The PDK used here is IHP SG13G2 with a modified .lib file: the timing, capacitance and power values were changed, while the .lef, .gds and wire RC files are unchanged. All results below are for the modified .lib, and differ from what the original PDK gives.

==> src/rtl/arith_pkg.sv <==
// Shared opcodes, FSM state encoding and status-flag bundle for seq_arith_unit.
package arith_pkg;

  localparam logic [2:0] OP_ADD = 3'b000;
  localparam logic [2:0] OP_SUB = 3'b001;
  localparam logic [2:0] OP_INC = 3'b010;
  localparam logic [2:0] OP_DEC = 3'b011;
  localparam logic [2:0] OP_MUL = 3'b100;

  typedef enum logic [1:0] {
    ST_IDLE     = 2'd0,
    ST_MUL_BUSY = 2'd1,
    ST_DONE     = 2'd2
  } state_e;

  typedef struct packed {
    logic carry;
    logic zero;
    logic negative;
    logic overflow;
    logic err;
  } flags_t;

endpackage

==> src/rtl/seq_arith_unit_if.sv <==
// Operand/result handshake bundle for seq_arith_unit (master = upstream/downstream driver, slave = unit).
interface seq_arith_unit_if #(
  parameter int unsigned DATA_WIDTH = 8
);
  logic                  in_valid;
  logic                  in_ready;
  logic [DATA_WIDTH-1:0] a;
  logic [DATA_WIDTH-1:0] b;
  logic [2:0]            arith_op;
  logic                  out_valid;
  logic                  out_ready;
  logic [DATA_WIDTH-1:0] result;
  logic [DATA_WIDTH-1:0] result_hi;
  logic                  carry_out;
  logic                  zero;
  logic                  negative;
  logic                  overflow;
  logic                  err;

  modport master (
    output in_valid, a, b, arith_op, out_ready,
    input  in_ready, out_valid, result, result_hi, carry_out, zero, negative, overflow, err
  );

  modport slave (
    input  in_valid, a, b, arith_op, out_ready,
    output in_ready, out_valid, result, result_hi, carry_out, zero, negative, overflow, err
  );
endinterface

==> src/rtl/seq_arith_unit_shift_add_mult.sv <==
// Sequential shift-add multiplier: one partial-product step per cycle over DATA_WIDTH cycles.
module shift_add_mult #(
  parameter int unsigned DATA_WIDTH = 8
) (
  input  logic                    clk,
  input  logic                    rst,
  input  logic                    start_i,
  input  logic [DATA_WIDTH-1:0]   a_i,
  input  logic [DATA_WIDTH-1:0]   b_i,
  output logic                    busy_o,
  output logic                    done_o,
  output logic [2*DATA_WIDTH-1:0] product_o
);
  localparam int unsigned CW = $clog2(DATA_WIDTH + 1);

  logic [2*DATA_WIDTH-1:0] mcand_q;
  logic [DATA_WIDTH-1:0]   mplier_q;
  logic [2*DATA_WIDTH-1:0] acc_q, acc_d;
  logic [CW-1:0]           count_q;

  assign acc_d = acc_q + (mplier_q[0] ? mcand_q : '0);

  always_ff @(posedge clk or posedge rst) begin
    if (rst) begin
      mcand_q  <= '0;
      mplier_q <= '0;
      acc_q    <= '0;
      count_q  <= '0;
    end else if (start_i) begin
      mcand_q  <= {{DATA_WIDTH{1'b0}}, a_i};
      mplier_q <= b_i;
      acc_q    <= '0;
      count_q  <= CW'(DATA_WIDTH);
    end else if (busy_o) begin
      mcand_q  <= mcand_q << 1;
      mplier_q <= mplier_q >> 1;
      acc_q    <= acc_d;
      count_q  <= count_q - CW'(1);
    end
  end

  // The final step's sum is exposed combinationally so the product lands in the same edge.
  assign busy_o    = (count_q != '0);
  assign done_o    = (count_q == CW'(1));
  assign product_o = acc_d;

endmodule

==> src/rtl/seq_arith_unit.sv <==
// Registered, handshaked ADD/SUB/INC/DEC unit with optional sequential MUL (define SEQ_ARITH_MUL_EN).
module seq_arith_unit
  import arith_pkg::*;
#(
  parameter int unsigned DATA_WIDTH = 8
) (
  input  logic              clk,
  input  logic              rst,
  seq_arith_unit_if.slave   bus
);
  localparam int unsigned W = DATA_WIDTH;

  state_e        state_q, state_d;
  logic [W-1:0]  result_q, result_d;
  flags_t        flags_q, flags_d;
  logic          accept;
  logic          take_mul;

  logic [W-1:0]  alu_res;
  flags_t        alu_flags;
  logic [W-1:0]  opnd_b;
  logic [W:0]    wide;
  logic          is_sub;
  logic          legal;

  assign bus.in_ready = (state_q == ST_IDLE) || ((state_q == ST_DONE) && bus.out_ready);
  assign accept       = bus.in_valid && bus.in_ready;

  always_comb begin
    opnd_b    = bus.b;
    is_sub    = 1'b0;
    legal     = 1'b1;
    alu_res   = '0;
    alu_flags = '0;
    case (bus.arith_op)
      OP_ADD:  ;
      OP_SUB:  is_sub = 1'b1;
      OP_INC:  opnd_b = W'(1);
      OP_DEC: begin
        opnd_b = W'(1);
        is_sub = 1'b1;
      end
      default: legal = 1'b0;
    endcase
    wide = is_sub ? ({1'b0, bus.a} - {1'b0, opnd_b}) : ({1'b0, bus.a} + {1'b0, opnd_b});
    if (legal) begin
      alu_res            = wide[W-1:0];
      alu_flags.carry    = wide[W];
      alu_flags.zero     = (wide[W-1:0] == '0);
      alu_flags.negative = wide[W-1];
      alu_flags.overflow = is_sub
        ? ((bus.a[W-1] != opnd_b[W-1]) && (wide[W-1] != bus.a[W-1]))
        : ((bus.a[W-1] == opnd_b[W-1]) && (wide[W-1] != bus.a[W-1]));
    end else begin
      alu_flags.err = 1'b1;
    end
  end

`ifdef SEQ_ARITH_MUL_EN
  logic             mul_busy, mul_done;
  logic [2*W-1:0]   mul_prod;
  logic [W-1:0]     result_hi_q, result_hi_d;

  assign take_mul = accept && (bus.arith_op == OP_MUL);

  shift_add_mult #(.DATA_WIDTH(W)) u_mult (
    .clk       (clk),
    .rst       (rst),
    .start_i   (take_mul),
    .a_i       (bus.a),
    .b_i       (bus.b),
    .busy_o    (mul_busy),
    .done_o    (mul_done),
    .product_o (mul_prod)
  );

  always_ff @(posedge clk or posedge rst) begin
    if (rst) result_hi_q <= '0;
    else     result_hi_q <= result_hi_d;
  end

  assign bus.result_hi = result_hi_q;
`else
  assign take_mul      = 1'b0;
  assign bus.result_hi = '0;
`endif

  always_comb begin
    state_d  = state_q;
    result_d = result_q;
    flags_d  = flags_q;
`ifdef SEQ_ARITH_MUL_EN
    result_hi_d = result_hi_q;
`endif
    case (state_q)
      ST_IDLE: ;
`ifdef SEQ_ARITH_MUL_EN
      ST_MUL_BUSY: begin
        if (mul_done) begin
          result_d         = mul_prod[W-1:0];
          result_hi_d      = mul_prod[2*W-1:W];
          flags_d          = '0;
          flags_d.zero     = (mul_prod == '0);
          flags_d.negative = mul_prod[2*W-1];
          state_d          = ST_DONE;
        end else if (!mul_busy) begin
          state_d = ST_IDLE;
        end
      end
`endif
      ST_DONE: if (bus.out_ready) state_d = ST_IDLE;
      default: state_d = ST_IDLE;
    endcase

    // Result registers keep their previous contents while a multiply is in flight.
    if (take_mul) begin
      state_d = ST_MUL_BUSY;
    end else if (accept) begin
      result_d = alu_res;
      flags_d  = alu_flags;
      state_d  = ST_DONE;
`ifdef SEQ_ARITH_MUL_EN
      result_hi_d = '0;
`endif
    end
  end

  always_ff @(posedge clk or posedge rst) begin
    if (rst) begin
      state_q  <= ST_IDLE;
      result_q <= '0;
      flags_q  <= '0;
    end else begin
      state_q  <= state_d;
      result_q <= result_d;
      flags_q  <= flags_d;
    end
  end

  assign bus.out_valid = (state_q == ST_DONE);
  assign bus.result    = result_q;
  assign bus.carry_out = flags_q.carry;
  assign bus.zero      = flags_q.zero;
  assign bus.negative  = flags_q.negative;
  assign bus.overflow  = flags_q.overflow;
  assign bus.err       = flags_q.err;

endmodule
==> src/flat_wrapper.sv <==
// flat-port wrapper written by rule: the top's interface ports become plain ports
module seq_arith_unit_flat import arith_pkg::*;
#(
  parameter int unsigned DATA_WIDTH = 8
)
  (clk, rst, bus_in_valid, bus_a, bus_b, bus_arith_op, bus_out_ready, bus_in_ready, bus_out_valid, bus_result, bus_result_hi, bus_carry_out, bus_zero, bus_negative, bus_overflow, bus_err);
  seq_arith_unit_if #(.DATA_WIDTH(DATA_WIDTH)) bus_i ();
  input  logic clk;
  input  logic rst;
  input wire logic [$bits(bus_i.in_valid)-1:0] bus_in_valid;
  input wire logic [$bits(bus_i.a)-1:0] bus_a;
  input wire logic [$bits(bus_i.b)-1:0] bus_b;
  input wire logic [$bits(bus_i.arith_op)-1:0] bus_arith_op;
  input wire logic [$bits(bus_i.out_ready)-1:0] bus_out_ready;
  output wire logic [$bits(bus_i.in_ready)-1:0] bus_in_ready;
  output wire logic [$bits(bus_i.out_valid)-1:0] bus_out_valid;
  output wire logic [$bits(bus_i.result)-1:0] bus_result;
  output wire logic [$bits(bus_i.result_hi)-1:0] bus_result_hi;
  output wire logic [$bits(bus_i.carry_out)-1:0] bus_carry_out;
  output wire logic [$bits(bus_i.zero)-1:0] bus_zero;
  output wire logic [$bits(bus_i.negative)-1:0] bus_negative;
  output wire logic [$bits(bus_i.overflow)-1:0] bus_overflow;
  output wire logic [$bits(bus_i.err)-1:0] bus_err;
  assign bus_i.in_valid = bus_in_valid;
  assign bus_i.a = bus_a;
  assign bus_i.b = bus_b;
  assign bus_i.arith_op = bus_arith_op;
  assign bus_i.out_ready = bus_out_ready;
  assign bus_in_ready = bus_i.in_ready;
  assign bus_out_valid = bus_i.out_valid;
  assign bus_result = bus_i.result;
  assign bus_result_hi = bus_i.result_hi;
  assign bus_carry_out = bus_i.carry_out;
  assign bus_zero = bus_i.zero;
  assign bus_negative = bus_i.negative;
  assign bus_overflow = bus_i.overflow;
  assign bus_err = bus_i.err;
  seq_arith_unit #(.DATA_WIDTH(DATA_WIDTH)) u_core (.clk(clk), .rst(rst), .bus(bus_i));
endmodule
==> config.mk <==
export PLATFORM = ihp-sg13g2
export DESIGN_NAME = seq_arith_unit_flat
export DESIGN_NICKNAME = d
export VERILOG_FILES = /design/src/rtl/arith_pkg.sv /design/src/rtl/seq_arith_unit_if.sv /design/src/rtl/seq_arith_unit_shift_add_mult.sv /design/src/rtl/seq_arith_unit.sv /design/src/flat_wrapper.sv
export SDC_FILE = /design/constraint.sdc
export NUM_CORES = 1
export LEC_CHECK = 0
export ABC_AREA = 0
export BUFFER_PORTS_ARGS = -buffer_cell sg13g2_buf_2
export CAP_MARGIN = 25
export CORE_MARGIN = 24
export CORE_UTILIZATION = 45
export DETAILED_ROUTE_END_ITERATION = 10
export HOLD_SLACK_MARGIN = 0.05
export LIB_FILES = /design/modified/sg13g2_stdcell_typ_1p20V_25C.lib
export PLACE_DENSITY = 0.7
export SYNTH_ARGS = -nofsm -noshare
export SYNTH_HDL_FRONTEND = slang
export SYNTH_SLANG_ARGS = --single-unit
==> constraint.sdc <==
create_clock -name clk -period 1.6 [get_ports clk]
set_input_delay 0.08 -clock clk [delete_from_list [all_inputs] [get_ports clk]]
set_output_delay 0.08 -clock clk [all_outputs]
set_load 0.01 [all_outputs]
==> ihp-sg13g2_excerpts/config.mk <==
# Some lines of ihp-sg13g2/config.mk
# A value set with ?= is a default, which the design's own settings replace.
export DONT_USE_CELLS += \
sg13g2_lgcp_1 \
sg13g2_sighold \
sg13g2_slgcp_1 \
sg13g2_dfrbp_2
export CORE_MARGIN ?= 17.5
export PLACE_DENSITY ?= 0.65
export MIN_ROUTING_LAYER    ?= Metal2
export MAX_ROUTING_LAYER    ?= Metal5
==> ihp-sg13g2_excerpts/tech.lef <==
# Some lines of ihp-sg13g2/lef/sg13g2_tech.lef
LAYER Metal2
  TYPE ROUTING ;
  DIRECTION VERTICAL ;
  PITCH 0.48 ;
  WIDTH 0.20 ;
END Metal2
LAYER Metal3
  TYPE ROUTING ;
  DIRECTION HORIZONTAL ;
  PITCH 0.42 ;
  WIDTH 0.20 ;
END Metal3
LAYER Metal4
  TYPE ROUTING ;
  DIRECTION VERTICAL ;
  PITCH 0.48 ;
  WIDTH 0.20 ;
END Metal4
LAYER Metal5
  TYPE ROUTING ;
  DIRECTION HORIZONTAL ;
  PITCH 0.42 ;
  WIDTH 0.20 ;
END Metal5
# Some lines of ihp-sg13g2/lef/sg13g2_stdcell.lef
SITE CoreSite
  CLASS CORE ;
  SIZE 0.48 BY 3.78 ;
END CoreSite
==> ihp-sg13g2_excerpts/setRC.tcl <==
# Some lines of ihp-sg13g2/setRC.tcl
# kohm/um and pF/um, for estimates until the routed wires are extracted.
set_layer_rc -layer Metal2 -resistance 2.53519E-03 -capacitance 1.69121E-04
set_layer_rc -layer Metal3 -resistance 1.54329E-03 -capacitance 1.82832E-04
set_layer_rc -layer Metal4 -resistance 6.31424E-04 -capacitance 1.66454E-04
set_layer_rc -layer Metal5 -resistance 6.84051E-04 -capacitance 8.57431E-05
set_wire_rc -signal -resistance 2.07259E-03 -capacitance 1.73072E-04
set_wire_rc -clock -resistance 2.48603E-03 -capacitance 1.44812E-04
==> ihp-sg13g2_excerpts/modified/cells.lib <==
/* modified .lib: these are not the original PDK's values */
/* Excerpt of the modified library that the flow read. It holds, for a selection of cell families,
   the type with the most total area after synthesis of run 1. Some cells of the worst setup path
   after synthesis of run 1 are included. Delay tables are given for some arcs of that path, cut to
   the rows and columns near its slews and loads. Where several tables fit an arc's edges, the
   slowest sets its delay; tables that set no delay on this path are left out. The other tables are
   samples, cut to their first index points. Other cells, attributes and tables are omitted. */
/* /design/modified/sg13g2_stdcell_typ_1p20V_25C.lib (modified) */
library (sg13g2_stdcell_typ_1p20V_25C) {
  delay_model : table_lookup;
  capacitive_load_unit (1,pf);
  leakage_power_unit : "1pW";
  time_unit : "1ns";
  voltage_unit : "1V";
  nom_voltage : 1.2;
  power_lut_template (POWER_7x7ds1) {
    variable_1 : input_transition_time;
    variable_2 : total_output_net_capacitance;
  }
  lu_table_template (TIMING_DELAY_7x7ds1) {
    variable_1 : input_net_transition;
    variable_2 : total_output_net_capacitance;
  }
  power_lut_template (passive_POWER_7x1ds1) {
    variable_1 : input_transition_time;
  }
  cell (sg13g2_a21o_1) {
    area : 12.7008;
    cell_leakage_power : 196.287;
    pin (X) {
      direction : "output";
      function : "((A1*A2)+B1)";
    }
    pin (A1) {
      direction : "input";
      capacitance : 0.00241865;
    }
    pin (A2) {
      direction : "input";
      capacitance : 0.00249853;
    }
    pin (B1) {
      direction : "input";
      capacitance : 0.00234215;
    }
  }
  cell (sg13g2_a221oi_1) {
    area : 14.5152;
    pin (Y) {
      direction : "output";
      function : "!((A1*A2)+(B1*B2)+C1)";
      timing () {
        related_pin : "A2";
        timing_sense : negative_unate;
        timing_type : combinational;
        when : "(A1 * !B1 * !B2 * !C1)";
        cell_fall (TIMING_DELAY_7x7ds1) {
          index_1 ("0.0186, 0.0966");
          index_2 ("0.001, 0.0234");
          values ( \
            "0.043058, 0.121146", \
            "0.0689469, 0.150276" \
          );
        }
      }
    }
    pin (A1) {
      direction : "input";
      capacitance : 0.00264023;
    }
    pin (A2) {
      direction : "input";
      capacitance : 0.0026722;
    }
    pin (B1) {
      direction : "input";
      capacitance : 0.00260283;
    }
    pin (B2) {
      direction : "input";
      capacitance : 0.00268833;
    }
    pin (C1) {
      direction : "input";
      capacitance : 0.00254175;
    }
  }
  cell (sg13g2_and2_1) {
    area : 9.072;
    cell_leakage_power : 111.464;
    pin (X) {
      direction : "output";
      function : "(A*B)";
    }
    pin (A) {
      direction : "input";
      capacitance : 0.00254256;
    }
    pin (B) {
      direction : "input";
      capacitance : 0.00253612;
    }
  }
  cell (sg13g2_and4_2) {
    area : 16.3296;
    pin (X) {
      direction : "output";
      function : "(A*B*C*D)";
      timing () {
        related_pin : "A";
        timing_sense : positive_unate;
        timing_type : combinational;
        cell_rise (TIMING_DELAY_7x7ds1) {
          index_1 ("0.0186, 0.0966");
          index_2 ("0.001, 0.0468");
          values ( \
            "0.103857, 0.176497", \
            "0.127185, 0.199984" \
          );
        }
      }
    }
    pin (A) {
      direction : "input";
      capacitance : 0.00237367;
    }
    pin (B) {
      direction : "input";
      capacitance : 0.00249258;
    }
    pin (C) {
      direction : "input";
      capacitance : 0.00249039;
    }
    pin (D) {
      direction : "input";
      capacitance : 0.0024971;
    }
  }
  cell (sg13g2_buf_1) {
    area : 7.2576;
    cell_leakage_power : 143.412;
    pin (X) {
      direction : "output";
      function : "A";
      timing () {
        related_pin : "A";
        timing_sense : positive_unate;
        timing_type : combinational;
        cell_rise (TIMING_DELAY_7x7ds1) {
          index_1 ("0.0186, 0.0966");
          index_2 ("0.001, 0.0234, 0.039");
          values ( \
            "0.0283295, 0.0657295, 0.0905679", \
            "0.0472954, 0.08506, 0.109939" \
          );
        }
      }
    }
    pin (A) {
      direction : "input";
      capacitance : 0.0026029;
    }
  }
  cell (sg13g2_dfrbpq_1) {
    area : 48.9888;
    cell_leakage_power : 372.677;
    pin (Q) {
      direction : "output";
      function : "IQ";
      timing () {
        related_pin : "CLK";
        timing_sense : non_unate;
        timing_type : rising_edge;
        cell_rise (TIMING_DELAY_7x7ds1) {
          index_1 ("0.0186, 0.0966");
          index_2 ("0.001, 0.0234, 0.039");
          values ( \
            "0.126613, 0.17946, 0.214546", \
            "0.157045, 0.210359, 0.245539" \
          );
        }
      }
    }
    pin (CLK) {
      direction : "input";
      capacitance : 0.00293586;
      internal_power () {
        rise_power (passive_POWER_7x1ds1) {
          index_1 ("0.0186, 0.0966");
          values ( \
            "0.00938978, 0.00906142" \
          );
        }
      }
    }
    pin (D) {
      direction : "input";
      capacitance : 0.0015048;
    }
    pin (RESET_B) {
      direction : "input";
      capacitance : 0.00539186;
    }
    ff (IQ,IQN) {
      clear : "RESET_B'";
      clocked_on : "CLK";
      next_state : "D";
    }
  }
  cell (sg13g2_inv_1) {
    area : 5.4432;
    cell_leakage_power : 54.8128;
    pin (Y) {
      direction : "output";
      function : "!(A)";
      timing () {
        related_pin : "A";
        timing_sense : negative_unate;
        timing_type : combinational;
        cell_rise (TIMING_DELAY_7x7ds1) {
          index_1 ("0.0186, 0.0966");
          index_2 ("0.001, 0.0234, 0.039");
          values ( \
            "0.0187139, 0.0772562, 0.116605", \
            "0.0362484, 0.115915, 0.156831" \
          );
        }
      }
    }
    pin (A) {
      direction : "input";
      capacitance : 0.00295347;
    }
  }
  cell (sg13g2_mux2_1) {
    area : 18.144;
    cell_leakage_power : 285.753;
    pin (X) {
      direction : "output";
      function : "(!S*A0)+(S*A1)";
      timing () {
        related_pin : "A0";
        timing_sense : positive_unate;
        timing_type : combinational;
        cell_rise (TIMING_DELAY_7x7ds1) {
          index_1 ("0.0186, 0.0966");
          index_2 ("0.001, 0.0234, 0.039");
          values ( \
            "0.0692086, 0.131073, 0.169959", \
            "0.100319, 0.162475, 0.201445" \
          );
        }
      }
    }
    pin (A0) {
      direction : "input";
      capacitance : 0.00269713;
    }
    pin (A1) {
      direction : "input";
      capacitance : 0.00279807;
    }
    pin (S) {
      direction : "input";
      capacitance : 0.0048988;
    }
  }
  cell (sg13g2_nand2_1) {
    area : 7.2576;
    cell_leakage_power : 96.6823;
    pin (Y) {
      direction : "output";
      function : "!(A*B)";
    }
    pin (A) {
      direction : "input";
      capacitance : 0.00363627;
    }
    pin (B) {
      direction : "input";
      capacitance : 0.00375243;
    }
  }
  cell (sg13g2_nand3_1) {
    area : 9.072;
    pin (Y) {
      direction : "output";
      function : "!(A*B*C)";
      timing () {
        related_pin : "A";
        timing_sense : negative_unate;
        timing_type : combinational;
        cell_fall (TIMING_DELAY_7x7ds1) {
          index_1 ("0.0186, 0.0966");
          index_2 ("0.001, 0.0234");
          values ( \
            "0.0426117, 0.174836", \
            "0.067338, 0.210569" \
          );
        }
      }
    }
    pin (A) {
      direction : "input";
      capacitance : 0.00362851;
    }
    pin (B) {
      direction : "input";
      capacitance : 0.00379196;
    }
    pin (C) {
      direction : "input";
      capacitance : 0.00375375;
    }
  }
  cell (sg13g2_nor2_1) {
    area : 7.2576;
    cell_leakage_power : 97.0205;
    pin (Y) {
      direction : "output";
      function : "!(A+B)";
    }
    pin (A) {
      direction : "input";
      capacitance : 0.00337515;
    }
    pin (B) {
      direction : "input";
      capacitance : 0.00324016;
    }
  }
  cell (sg13g2_nor3_2) {
    area : 16.3296;
    pin (Y) {
      direction : "output";
      function : "!(A+B+C)";
      timing () {
        related_pin : "A";
        timing_sense : negative_unate;
        timing_type : combinational;
        cell_rise (TIMING_DELAY_7x7ds1) {
          index_1 ("0.0186, 0.0966");
          index_2 ("0.001, 0.0468, 0.078");
          values ( \
            "0.0516671, 0.20314, 0.304753", \
            "0.0702189, 0.223385, 0.325366" \
          );
        }
      }
    }
    pin (A) {
      direction : "input";
      capacitance : 0.00639326;
    }
    pin (B) {
      direction : "input";
      capacitance : 0.0063845;
    }
    pin (C) {
      direction : "input";
      capacitance : 0.00618475;
    }
  }
  cell (sg13g2_o21ai_1) {
    area : 9.072;
    cell_leakage_power : 93.7136;
    pin (Y) {
      direction : "output";
      function : "!((A1+A2)*B1)";
      timing () {
        related_pin : "A2";
        timing_sense : negative_unate;
        timing_type : combinational;
        cell_rise (TIMING_DELAY_7x7ds1) {
          index_1 ("0.174, 0.3294, 0.6408");
          index_2 ("0.001, 0.0234");
          values ( \
            "0.0933461, 0.246644", \
            "0.11896, 0.302283", \
            "0.156764, 0.391117" \
          );
        }
      }
      internal_power () {
        related_pin : "B1";
        rise_power (POWER_7x7ds1) {
          index_1 ("0.0186, 0.0966");
          index_2 ("0.001, 0.0234");
          values ( \
            "0.00138091, 0.00179967", \
            "0.00125586, 0.00160722" \
          );
        }
      }
    }
    pin (A1) {
      direction : "input";
      capacitance : 0.00333783;
    }
    pin (A2) {
      direction : "input";
      capacitance : 0.00330719;
    }
    pin (B1) {
      direction : "input";
      capacitance : 0.00317753;
    }
  }
  cell (sg13g2_or2_1) {
    area : 9.072;
    cell_leakage_power : 113.746;
    pin (X) {
      direction : "output";
      function : "(A+B)";
      timing () {
        related_pin : "A";
        timing_sense : positive_unate;
        timing_type : combinational;
        cell_rise (TIMING_DELAY_7x7ds1) {
          index_1 ("0.0186, 0.0966");
          index_2 ("0.001, 0.0234, 0.039");
          values ( \
            "0.0377657, 0.0819685, 0.111069", \
            "0.0626654, 0.107219, 0.136354" \
          );
        }
      }
    }
    pin (A) {
      direction : "input";
      capacitance : 0.00259219;
    }
    pin (B) {
      direction : "input";
      capacitance : 0.00241198;
    }
  }
  cell (sg13g2_tielo) {
    area : 7.2576;
    cell_leakage_power : 37.6012;
    pin (L_LO) {
      direction : "output";
      function : "0";
    }
  }
  cell (sg13g2_xnor2_1) {
    area : 14.5152;
    cell_leakage_power : 128.546;
    pin (Y) {
      direction : "output";
      function : "!(A^B)";
      timing () {
        related_pin : "A";
        timing_sense : non_unate;
        timing_type : combinational;
        cell_rise (TIMING_DELAY_7x7ds1) {
          index_1 ("0.0186, 0.0966");
          index_2 ("0.001, 0.0234");
          values ( \
            "0.0288299, 0.0987999", \
            "0.043427, 0.115849" \
          );
        }
      }
      internal_power () {
        related_pin : "B";
        rise_power (POWER_7x7ds1) {
          index_1 ("0.0186, 0.0966, 0.174");
          index_2 ("0.001, 0.0234");
          values ( \
            "0.00723874, 0.00720866", \
            "0.0069319, 0.00707536", \
            "0.00693698, 0.00708804" \
          );
        }
      }
    }
    pin (A) {
      direction : "input";
      capacitance : 0.00556557;
    }
    pin (B) {
      direction : "input";
      capacitance : 0.00503743;
    }
  }
}
The following results are with the modified .lib, not the original.
# [The excerpt's cells in the synthesized netlist of run 1]
[synth_cell_usage] lib_cell="dfrbpq_1" n=13 total_area_um2=636.9
[synth_cell_usage] lib_cell="xnor2_1" n=13 total_area_um2=188.7
[synth_cell_usage] lib_cell="o21ai_1" n=19 total_area_um2=172.4
[synth_cell_usage] lib_cell="a21o_1" n=11 total_area_um2=139.7
[synth_cell_usage] lib_cell="nand2_1" n=17 total_area_um2=123.4
[synth_cell_usage] lib_cell="a221oi_1" n=6 total_area_um2=87.1
[synth_cell_usage] lib_cell="nand3_1" n=9 total_area_um2=81.6
[synth_cell_usage] lib_cell="buf_1" n=11 total_area_um2=79.8
[synth_cell_usage] lib_cell="nor2_1" n=11 total_area_um2=79.8
[synth_cell_usage] lib_cell="and2_1" n=8 total_area_um2=72.6
[synth_cell_usage] lib_cell="inv_1" n=12 total_area_um2=65.3
[synth_cell_usage] lib_cell="or2_1" n=3 total_area_um2=27.2
[synth_cell_usage] lib_cell="mux2_1" n=1 total_area_um2=18.1
[synth_cell_usage] lib_cell="and4_2" n=1 total_area_um2=16.3
[synth_cell_usage] lib_cell="nor3_2" n=1 total_area_um2=16.3
[synth_cell_usage] lib_cell="tielo" n=1 total_area_um2=7.3
[synth_cell_usage] lib_cell="types not in the excerpt (17)" n=60 total_area_um2=654.7
[synth_cell_usage] lib_cell="all cells" n=197 total_area_um2=2467.3

# [Cell delays on the worst setup path before layout of run 1]
# OpenSTA, ideal clock, no wires.
[synth_launch] kind="input port to flip-flop" input_arrival_ns=0.0800
[synth_arcs] lib_cell="nand2b_2" pins="A_N to Y" edge_in_out="fall to fall" input_slew_ns=0.0000 load_pF=0.0278 arc_delay_ns=0.1319
[synth_arcs] lib_cell="nand4_1" pins="D to Y" edge_in_out="fall to rise" input_slew_ns=0.0918 load_pF=0.0037 arc_delay_ns=0.0723
[synth_arcs] lib_cell="nand3_1" pins="A to Y" edge_in_out="rise to fall" input_slew_ns=0.0513 load_pF=0.0208 arc_delay_ns=0.1742
[synth_arcs] lib_cell="o21ai_1" pins="A2 to Y" edge_in_out="fall to rise" input_slew_ns=0.1866 load_pF=0.0024 arc_delay_ns=0.1049
[synth_arcs] lib_cell="and4_2" pins="A to X" edge_in_out="rise to rise" input_slew_ns=0.0749 load_pF=0.0131 arc_delay_ns=0.1400
[synth_arcs] lib_cell="a221oi_1" pins="A2 to Y" edge_in_out="rise to fall" input_slew_ns=0.0452 load_pF=0.0065 arc_delay_ns=0.0712
[synth_arcs] lib_cell="nor3_2" pins="A to Y" edge_in_out="fall to rise" input_slew_ns=0.0826 load_pF=0.0182 arc_delay_ns=0.1242
[synth_arcs] lib_cell="nand2b_1" pins="A_N to Y" edge_in_out="rise to rise" input_slew_ns=0.1118 load_pF=0.0026 arc_delay_ns=0.0914
[synth_arcs] lib_cell="and2_1" pins="B to X" edge_in_out="rise to rise" input_slew_ns=0.0260 load_pF=0.0040 arc_delay_ns=0.0605
[synth_arcs] lib_cell="nand4_1" pins="C to Y" edge_in_out="rise to fall" input_slew_ns=0.0221 load_pF=0.0015 arc_delay_ns=0.0819
[synth_capture] arrival_time_ns=1.1326 required_ns=1.4936 slack_ns=0.3610

The following results are with the modified .lib, not the original.
==> results.py, run 1 <==
metrics = {
    "detailed_routing": {
        "detail-route-antenna-nets": 0,
        "wl_mm": 5.60,
        "viasPerCell": 6.05,
        "wl_per_cell_um": 23.3,
        "route.detailed.drc": 0,
        "num_vias": 1453,
        "drt-initial-drc-count": 101,
        "drt-pass1-iter-count": 4,
    },
    "hold_path": {
        "hold_depth": 2,
        "hold_path.class": "in -> reg",
    },
    "clocking": {
        "cts_resized": 0,
        "cts_hold_buffers": 0,
        "clockRootBuffer": "buf_4",
        "cts_sinks": 13,
        "clk_pin_slew_ns": 0.03,
        "cts_buffers": 3,
        "clk_latency_ns": 0.10,
        "cts_buffer_depth": 2,
        "tritoncts": "done",
        "h-tree-depth": 1,
        "cts_setup_buffers": 0,
    },
    "sta": {
        "max-slew-margin-rel_pct": 91.6,
        "setup_tns_ns": 0,
        "drv_fanout": 0,
        "rsz0062_at_grt": "no",
        "slew_viol_final": 0,
        "finClkSkew_ns": 0.000257,
        "post-route-period-util_pct": 86.8,
        "worstMarginPinSlew_ns": 0.211,
        "clock.fmax_mhz": 720,
        "post-route-min-period_ns": 1.39,
        "hold_viol": 0,
        "finalSetupViolCount": 0,
    },
    "worst_setup_path": {
        "crit_path_max_fanout": 8,
        "arrival_ns": 1.39,
        "crit_required_ns": 1.60,
        "crit_path_start_kind": "input pin",
        "crit_type": "in -> reg",
        "cp-end-kind": "flop",
        "reg2reg_depth": 7,
    },
    "grt": {
        "grt_max_degree": 9,
        "first_global_vias": 1522,
        "grt_pass1_wl_mm": 8.95,
        "grt_usage_pct": 5.22,
        "grt_antenna_before_repair": 0,
        "grt_remaining_overflow": 0,
    },
    "logic_synthesis": {
        "ys_ff_latch": 13,
        "yosys-top-cells-area": "dfrbpq_1 (26%), xnor2_1 (7.6%), o21ai_1 (7.0%), a21o_1 (5.7%), nand2_1 (5.0%)",
        "ys_warn_count": 1,
        "synth.cell_area_mm2": 0.00247,
        "synthDistinctLibCells": 33,
        "yosys.area.top_type_share_pct": 25.8,
        "synth_cells": 197,
        "synth_compound_area_share_pct": 22.3,
        "synth_comb_area_leader": "simple AND/OR/NAND/NOR gates",
        "synth_top_cell_by_area": "dfrbpq_1",
        "synthMuxAreaShare_pct": 0.735,
        "yosys.area_share.simple_pct": 33.1,
        "synth_xor_area_share_pct": 10.6,
        "yosysSeqAreaShare_pct": 25.8,
        "syn_avg_cell_area_um2": 12.5,
    },
    "die": {
        "io_pins": 46,
        "core_area_mm2": 0.00503,
        "die_w_um": 122,
        "dieHeight_um": 122,
        "rows": 18,
        "tapcell.inserted": 0,
        "start_util_pct": 49.1,
        "dieArea_mm2": 0.0149,
    },
    "layout": {
        "final_cell_mix": "buf_2 (38), o21ai_1 (19), nand2_1 (17), xnor2_1 (13), dfrbpq_1 (13)",
        "drive_gt1_share_pct": 20.4,
        "fillCellCount": 302,
        "diodes": 0,
        "final_nets": 264,
        "final_common_cell": "buf_2",
        "synthToLayoutAreaGrowth_pct": 15.9,
    },
    "power_and_ir_drop": {
        "ir_worst_vdd_uv": 1600,
        "total_power_uw": 922,
        "cellPowerDensity_mw_per_mm2": 322,
        "p_leak_uw": 0.110,
    },
    "run_status": {
        "outcome": "complete, no violations",
    },
    "placement": {
        "globalplace.congestion": 0.509,
        "numPortBuffers": 37,
        "place.detailed.hpwl_mm": 4.74,
    },
    "flow_run": {
        "maxCapViolations": 0,
    },
}
==> metal layers <==
| layer | GRT usage (%) | wire length [µm] |
|---|---|---|
| Metal3 | 8.82 | 2770 |
| Metal2 | 12.5 | 2770 |
| Metal5 | 0 | 0 |
| Metal4 | 0 | 65 |
==> synthesized netlist by cell type (all sizes together) <==
library cell and number:
nand3b 2, a221oi 6, inv 12, nor2 11, o21ai 19, mux2 1
nor2b 7, a21o 11, and4 1, a21oi 7, buf 14, nor4 3
xnor2 13, or2 4, or4 1, xor2 5, or3 1, and3 1
and2 8, nand3 9, dfrbpq 13, nor3 9, nand4 6, tielo 1
nand2 17, a22oi 8, nand2b 7
==> critical path, cell delays in order <==
cell,delay [ns]
buf_2,0.06
nand2b_2,0.12
nand4_1,0.22
nand3_1,0.17
nand4_1,0.12
and4_2,0.11
a221oi_1,0.16
nor3_2,0.09
or4_2,0.17
and2_1,0.05
nand4_1,0.04
==> flip-flops by register name, summed over array words and instances (netlist names) <==
name                  count
u_core.bus.carry_out      1
u_core.bus.err            1
u_core.bus.overflow       1
u_core.bus.result         8
u_core.bus.zero           1
u_core.state_q            1
==> cell type report <==
type                    count  area (µm²)  area share, %
clock buffers               4        52.6           1.84
multi-input cells         157        1650           57.6
inverters                  12        65.3           2.28
flip-flops and latches     13         637           22.3
tie cells                   8        58.1           2.03
repair buffers             46         401           14.0
==> stage by stage <==
stage	hold WS [ns]	util (%)	setup slack, ns	instances	cell area, µm²
2_1_floorplan	0.168	-	0.361	204	2520
3_3_place_gp	0.218	55.8	0.147	236	2810
3_5_place_dp	0.217	55.8	0.126	236	2810
4_1_cts	0.115	56.9	0.228	240	2860
5_1_grt	0.116	56.9	0.0722	240	2860
6_report	0.115	56.9	0.211	240	2860
==> power breakdown <==
group	total, µW	switching [µW]	internal [µW]
sequential	449	16.8	432
combinational	328	194	134
clock	145	71.4	73.2
==> worst paths after layout <==
kind / start / to / slack (ns)
setup / recovery: bus_arith_op[2] / u_core.bus.carry_out / 0.21
hold / removal: bus_in_valid / u_core.state_q[1] / 0.11
setup reg to reg: u_core.state_q[1] / u_core.bus.carry_out / 0.63
hold reg to reg: u_core.bus.result[3] / u_core.bus.result[3] / 0.23
max in group asynchronous: rst / u_core.bus.overflow / 1.20
min in group asynchronous: rst / u_core.bus.result[3] / 0.24
==> kinds of logic after synthesis <==
kind of cell | after synthesis
AND/OR/NAND/NOR | 87
flip-flops | 13
XOR/XNOR | 18
multiplexers | 1
other | 1
buffers and inverters | 26
AO/OA/AOI/OAI | 51
No activity file was read; power rests on OpenSTA's default activity.
==> run 2, diff against run 1 <==
--- a/config.mk
+++ b/config.mk
@@ -13,7 +13,7 @@
 export DETAILED_ROUTE_END_ITERATION = 10
 export HOLD_SLACK_MARGIN = 0.05
 export LIB_FILES = /design/modified/sg13g2_stdcell_typ_1p20V_25C.lib
-export PLACE_DENSITY = 0.7
+export PLACE_DENSITY_LB_ADDON = 0.3
 export SYNTH_ARGS = -nofsm -noshare
 export SYNTH_HDL_FRONTEND = slang
 export SYNTH_SLANG_ARGS = --single-unit
The following results are with the modified .lib, not the original.
==> run 2 against run 1 <==
Net effect:
- cell count shrank 0.42%
- first-iteration DRC count grew 20%
- count of clock-buffer cells in the layout is the same
- die area is the same
- fmax grew 1.3%
- critical path depth grew 1
- register-to-register slack is essentially flat
- combinational power is essentially flat
- wire length shrank 1.2%
- sequential cell count is the same
- clock skew is essentially flat
- power shrank 0.71%
- critical endpoint unchanged
- highest routed layer unchanged
==> results.py, run 2 (same netlist as run 1, synthesis figures left out) <==
metrics = {
    "layout": {
        "final_common_cell": "buf_2",
        "final_nets": 263,
        "seq_area_um2": 637,
        "final_util_pct": 56.7,
        "synthToLayoutAreaGrowth_pct": 15.6,
        "final_cell_mix": "buf_2 (38), o21ai_1 (19), nand2_1 (17), xnor2_1 (13), dfrbpq_1 (13)",
        "fillCellCount": 308,
        "diodes": 0,
        "drive_gt1_share_pct": 20.5,
        "multi_input_area_mm2": 0.00165,
        "largest_register_ffs": 8,
    },
    "hold_path": {
        "hp-start": "bus_in_valid",
        "hold_depth": 2,
        "hold_end": "u_core.state_q[1]",
        "hold_path.class": "in -> reg",
    },
    "sta": {
        "slew_viol_final": 0,
        "finClkSkew_ns": 0.000633,
        "setup_tns_ns": 0,
        "finalSetupViolCount": 0,
        "clock.fmax_mhz": 729,
        "rsz0062_at_grt": "no",
        "hold_viol": 0,
        "drv_fanout": 0,
        "post-route-period-util_pct": 85.7,
        "worstMarginPinSlew_ns": 0.252,
        "max-slew-margin-rel_pct": 89.9,
        "post-route-min-period_ns": 1.37,
    },
    "worst_setup_path": {
        "crit_start": "bus_arith_op[2]",
        "arrival_ns": 1.36,
        "crit_path_max_fanout": 8,
        "reg2reg_to": "u_core.bus.carry_out",
        "cp-end-kind": "flop",
        "timing.rr.start": "u_core.state_q[1]",
        "reg2reg_depth": 7,
        "crit_required_ns": 1.59,
        "crit_path_start_kind": "input pin",
        "crit_type": "in -> reg",
        "r2r_slack_ns": 0.64,
    },
    "placement": {
        "place.detailed.hpwl_mm": 4.80,
        "numPortBuffers": 37,
        "globalplace.congestion": 0.508,
    },
    "detailed_routing": {
        "wl_mm": 5.54,
        "detail-route-antenna-nets": 0,
        "drt-pass1-iter-count": 4,
        "viasPerCell": 6.08,
        "num_vias": 1452,
        "route.detailed.drc": 0,
        "drt-initial-drc-count": 121,
        "wl_per_cell_um": 23.2,
    },
    "die": {
        "start_util_pct": 49.1,
        "tapcell.inserted": 0,
        "dieHeight_um": 122,
        "core_area_mm2": 0.00503,
        "die_w_um": 122,
        "rows": 18,
        "dieArea_mm2": 0.0149,
        "io_pins": 46,
    },
    "clocking": {
        "clk_latency_ns": 0.09,
        "clockRootBuffer": "buf_4",
        "cts_resized": 0,
        "tritoncts": "done",
        "cts_setup_buffers": 0,
        "cts_buffers": 3,
        "cts_hold_buffers": 0,
        "cts_buffer_depth": 2,
        "h-tree-depth": 1,
        "clk_pin_slew_ns": 0.03,
        "cts_sinks": 13,
    },
    "grt": {
        "grt_usage_pct": 5.34,
        "first_global_vias": 1492,
        "grt_remaining_overflow": 0,
        "grt_max_degree": 9,
        "grt_pass1_wl_mm": 9.04,
        "grt_antenna_before_repair": 0,
    },
    "run_status": {
        "outcome": "complete, no violations",
    },
    "power_and_ir_drop": {
        "ir_worst_vdd_uv": 2340,
        "cellPowerDensity_mw_per_mm2": 321,
        "p_leak_uw": 0.109,
    },
    "flow_run": {
        "maxCapViolations": 0,
    },
}
## run 2: cell types whose count changed in the layout (fill, tap and decap cells not counted)
cell   previous run  this run
buf_1             9         8
## run 2: cell type report
| type | instances | area share, % |
|---|---|---|
| clock buffer | 4 | 1.84 |
| sequential | 13 | 22.3 |
| multi-input combinational | 157 | 57.7 |
| tie | 8 | 2.04 |
| timing repair buffer | 45 | 13.8 |
| inverter | 12 | 2.29 |
## run 2: critical path: stages
cell and delay [ns]:
buf_2 0.05, nand2b_2 0.12, buf_1 0.08, nand3_1 0.05, nand3_1 0.22, o21ai_1 0.12, and4_2 0.15, a221oi_1 0.07
nor3_2 0.14, nand2b_1 0.10, and2_1 0.06, nand4_1 0.09
## run 2: worst max-delay path by stage
| stage | to |
|---|---|
| 2_1_floorplan | u_core.bus.carry_out |
| 3_3_place_gp | u_core.bus.carry_out |
| 3_5_place_dp | u_core.bus.carry_out |
| 4_1_cts | u_core.bus.carry_out |
| 5_1_grt | u_core.bus.carry_out |
| 6_report | u_core.bus.carry_out |
## run 2: layer usage
layer | track usage (%) | vias to the layer above | wire (µm)
Metal1 | - | 774 | -
Metal2 | 13.1 | 657 | 2750
Metal3 | 8.75 | 21 | 2680
Metal4 | 0 | 0 | 114
Metal5 | 0 | - | 0
## run 2: metrics by stage
stage          hold WS [ns]  cell area, µm²  total power [µW]  setup WS, ns  std cells
3_3_place_gp          0.215            2800               777         0.169        235
4_1_cts               0.117            2850               922         0.240        239
6_report              0.119            2850               915         0.229        239
5_1_grt               0.120            2850               979        0.0844        239
2_1_floorplan         0.168            2520               662         0.361        204
3_5_place_dp          0.219            2800               781         0.144        235
## run 2: power by group
| part | internal, µW | total [µW] | switching [µW] |
|---|---|---|---|
| logic | 133 | 326 | 192 |
| registers | 432 | 451 | 18.9 |
| clock network | 73.0 | 139 | 65.5 |
==> run 3, diff against run 2 <==
--- a/config.mk
+++ b/config.mk
@@ -5,15 +5,17 @@
 export SDC_FILE = /design/constraint.sdc
 export NUM_CORES = 1
 export LEC_CHECK = 0
-export ABC_AREA = 0
+export ABC_AREA = 1
 export BUFFER_PORTS_ARGS = -buffer_cell sg13g2_buf_2
 export CAP_MARGIN = 25
 export CORE_MARGIN = 24
 export CORE_UTILIZATION = 45
 export DETAILED_ROUTE_END_ITERATION = 10
+export GPL_TIMING_DRIVEN = 0
 export HOLD_SLACK_MARGIN = 0.05
 export LIB_FILES = /design/modified/sg13g2_stdcell_typ_1p20V_25C.lib
 export PLACE_DENSITY_LB_ADDON = 0.3
+export SLEW_MARGIN = 0
 export SYNTH_ARGS = -nofsm -noshare
 export SYNTH_HDL_FRONTEND = slang
 export SYNTH_SLANG_ARGS = --single-unit
The following results are with the modified .lib, not the original.
==> run 3 against run 2 <==
Net effect:
- synthesized area fell by 21%
- wire length fell by 32%
- synthesized cell count fell by 22%
- clock power fell by 22%
- sequential cell count did not move
- sequential power barely moved
- clock skew rose by 0.0022 ns
- cell count fell by 13%
- via count fell by 33%
- first-iteration DRC count fell by 65%
- power fell by 7.2%
- worst setup slack improved by 0.18 ns
==> results.py, run 3 <==
metrics = {
    "layout": {
        "fillCellCount": 232,
        "diodes": 0,
        "final_util_pct": 60.8,
        "largest_register_ffs": 8,
        "final_common_cell": "buf_2",
        "final-instance-count-excl-fill": 207,
        "final_nets": 231,
        "drive_gt1_share_pct": 27.5,
        "synthToLayoutAreaGrowth_pct": 23.6,
        "final_cell_mix": "buf_2 (41), inv_1 (29), xnor2_1 (16), nor2b_1 (15), buf_1 (15)",
    },
    "clocking": {
        "cts_buffers": 3,
        "cts_sinks": 13,
        "cts_hold_buffers": 0,
        "tritoncts": "done",
        "h-tree-depth": 1,
        "cts_setup_buffers": 0,
        "clockRootBuffer": "buf_2",
        "clk_latency_ns": 0.09,
        "cts_buffer_depth": 2,
        "cts_resized": 0,
        "clk_pin_slew_ns": 0.04,
    },
    "grt": {
        "grt_antenna_before_repair": 0,
        "grt_remaining_overflow": 0,
        "grt_usage_pct": 4.18,
        "first_global_vias": 1039,
        "grt_pass1_wl_mm": 6.10,
        "grt_max_degree": 9,
    },
    "logic_synthesis": {
        "syn_avg_cell_area_um2": 12.6,
        "ys_warn_count": 1,
        "ys_ff_latch": 13,
        "synthTopCellsByCount": "inv_1 (29), xnor2_1 (16), nor2b_1 (15), nor2_1 (14), dfrbpq_1 (13)",
        "yosysSeqAreaShare_pct": 32.8,
        "synth_top_cell_by_area": "dfrbpq_1",
        "synth.cell_area_mm2": 0.00194,
        "yosys.area.top_type_share_pct": 32.8,
        "yosys-top-cells-area": "dfrbpq_1 (33%), xnor2_1 (12%), inv_1 (8.1%), nor2b_1 (7.0%), nor2b_2 (5.9%)",
        "synthDistinctLibCells": 21,
        "synth.most_common_cell": "inv_1",
        "synth_cells": 154,
        "synth_ff_type": "dfrbpq_1",
    },
    "sta": {
        "post-route-period-util_pct": 74.7,
        "finClkSkew_ns": 0.00282,
        "setup_tns_ns": 0,
        "drv_fanout": 0,
        "rsz0062_at_grt": "no",
        "max-slew-margin-rel_pct": 94.0,
        "finalWorstSetupSlack_ns": 0.404,
        "post-route-min-period_ns": 1.20,
        "worstMarginPinSlew_ns": 0.149,
        "finalSetupViolCount": 0,
        "clock.fmax_mhz": 836,
        "holdWs_ns": 0.0952,
        "hold_viol": 0,
        "slew_viol_final": 0,
    },
    "detailed_routing": {
        "route.detailed.drc": 0,
        "wl_metal3_mm": 1.93,
        "num_vias": 967,
        "wl_mm": 3.79,
        "routedLengthmetal2_mm": 1.86,
        "dr_wl_metal4_um": 7,
        "drt-pass1-iter-count": 4,
        "viasPerCell": 4.67,
        "drt-initial-drc-count": 42,
        "detail-route-antenna-nets": 0,
        "wl_per_cell_um": 18.3,
    },
    "worst_setup_path": {
        "crit_path_start_kind": "input pin",
        "crit_path_max_fanout": 8,
        "reg2reg_depth": 9,
        "cp-end-kind": "flop",
        "crit_type": "in -> reg",
        "arrival_ns": 1.21,
        "crit_required_ns": 1.61,
    },
    "placement": {
        "numPortBuffers": 37,
        "placed_cells": 203,
        "place.detailed.hpwl_mm": 3.40,
        "place_ws_ns": 0.300,
        "globalplace.congestion": 0.523,
    },
    "flow_run": {
        "maxCapViolations": 0,
    },
    "run_status": {
        "outcome": "complete, no violations",
    },
    "die": {
        "dieArea_mm2": 0.0129,
        "start_util_pct": 49.2,
        "rows": 16,
        "dieHeight_um": 114,
        "die_w_um": 114,
        "core_area_mm2": 0.00395,
        "io_pins": 46,
        "tapcell.inserted": 0,
    },
    "power_and_ir_drop": {
        "cellPowerDensity_mw_per_mm2": 354,
        "p_leak_uw": 0.0819,
        "ir_worst_vdd_uv": 1590,
    },
    "hold_path": {
        "hold_depth": 3,
        "hold_path.class": "in -> reg",
    },
}
run 3: changes by cell type after synthesis, sizes merged, moves of 5 or more:
cell / change
inv: +18
nor3: -7
nor2: +6
nand4: -6
and2: -5
a21o: -11
a221oi: -6
nor2b: +17
nand3: -9
o21ai: -18
nand2: -10
run 3: final timing paths:
kind,startpoint,endpoint,slack [ns]
worst max-delay path,bus_arith_op[1],u_core.bus.overflow,0.40
worst min-delay path,bus_in_valid,u_core.state_q[1],0.1
worst max register to register,u_core.state_q[1],u_core.bus.zero,0.65
worst min register to register,u_core.bus.err,u_core.bus.err,0.24
max in group asynchronous,rst,u_core.bus.result[3],1.30
min in group asynchronous,rst,u_core.state_q[1],0.22
run 3: area by class of cell:
type / instances / area (µm²) / share of cell area (%)
Sequential cell: 13 / 637 / 26.5
Tie cell: 8 / 58.1 / 2.42
Multi-Input combinational cell: 99 / 1040 / 43.4
Timing Repair Buffer: 42 / 372 / 15.5
Buffer: 11 / 87.1 / 3.63
Clock buffer: 4 / 36.3 / 1.51
Inverter: 30 / 169 / 7.02
run 3: through the flow:
step                      instance area, µm²  total power [µW]
final                                   2400               850
after global routing                    2400               909
after floorplan                         1990               649
after CTS                               2400               854
after global placement                  2330               737
after detailed placement                2370               748
run 3: layer usage:
layer   global-route usage, %  up-vias  part of all wire, %
Metal4                      0        0                 0.18
Metal5                      0        -                    0
Metal3                   7.20        4                   51
Metal1                      -      569                    -
Metal2                   9.81      394                   49
run 3: kinds of logic (layout without fill, tap and decap cells):
logic type / count (synthesis) / after routing / share of synthesized area, %
xor gates and xnor gates: 21 / 21 / 15.7
AOI/OAI and AO/OA: 20 / 20 / 10.7
DFF: 13 / 13 / 32.8
other: 1 / 8 / 0.374
buffers and inverters: 41 / 87 / 13.2
and+or+nand+nor: 58 / 58 / 27.3
run 3: where the power goes:
group | switching, µW | internal, µW
Sequential | 17.7 | 430
Combinational | 156 | 136
Clock | 64.3 | 44.8
Total | 238 | 611
run 3: critical path: stages:
cell	delay, ns
buf_2	0.04
inv_4	0.02
nor2_2	0.02
buf_1	0.07
nor3_1	0.14
a21oi_2	0.08
a21oi_1	0.09
xnor2_1	0.06
a21oi_2	0.07
nor2b_2	0.03
nor2b_2	0.05
nor2b_2	0.03
nor2b_2	0.05
nor2b_2	0.03
nor2b_2	0.05
nor2b_2	0.03
nor2b_2	0.05
xnor2_1	0.06
nor2b_1	0.03
nor2_1	0.05
nor2b_1	0.03
nor2b_1	0.04
inv_1	0.02
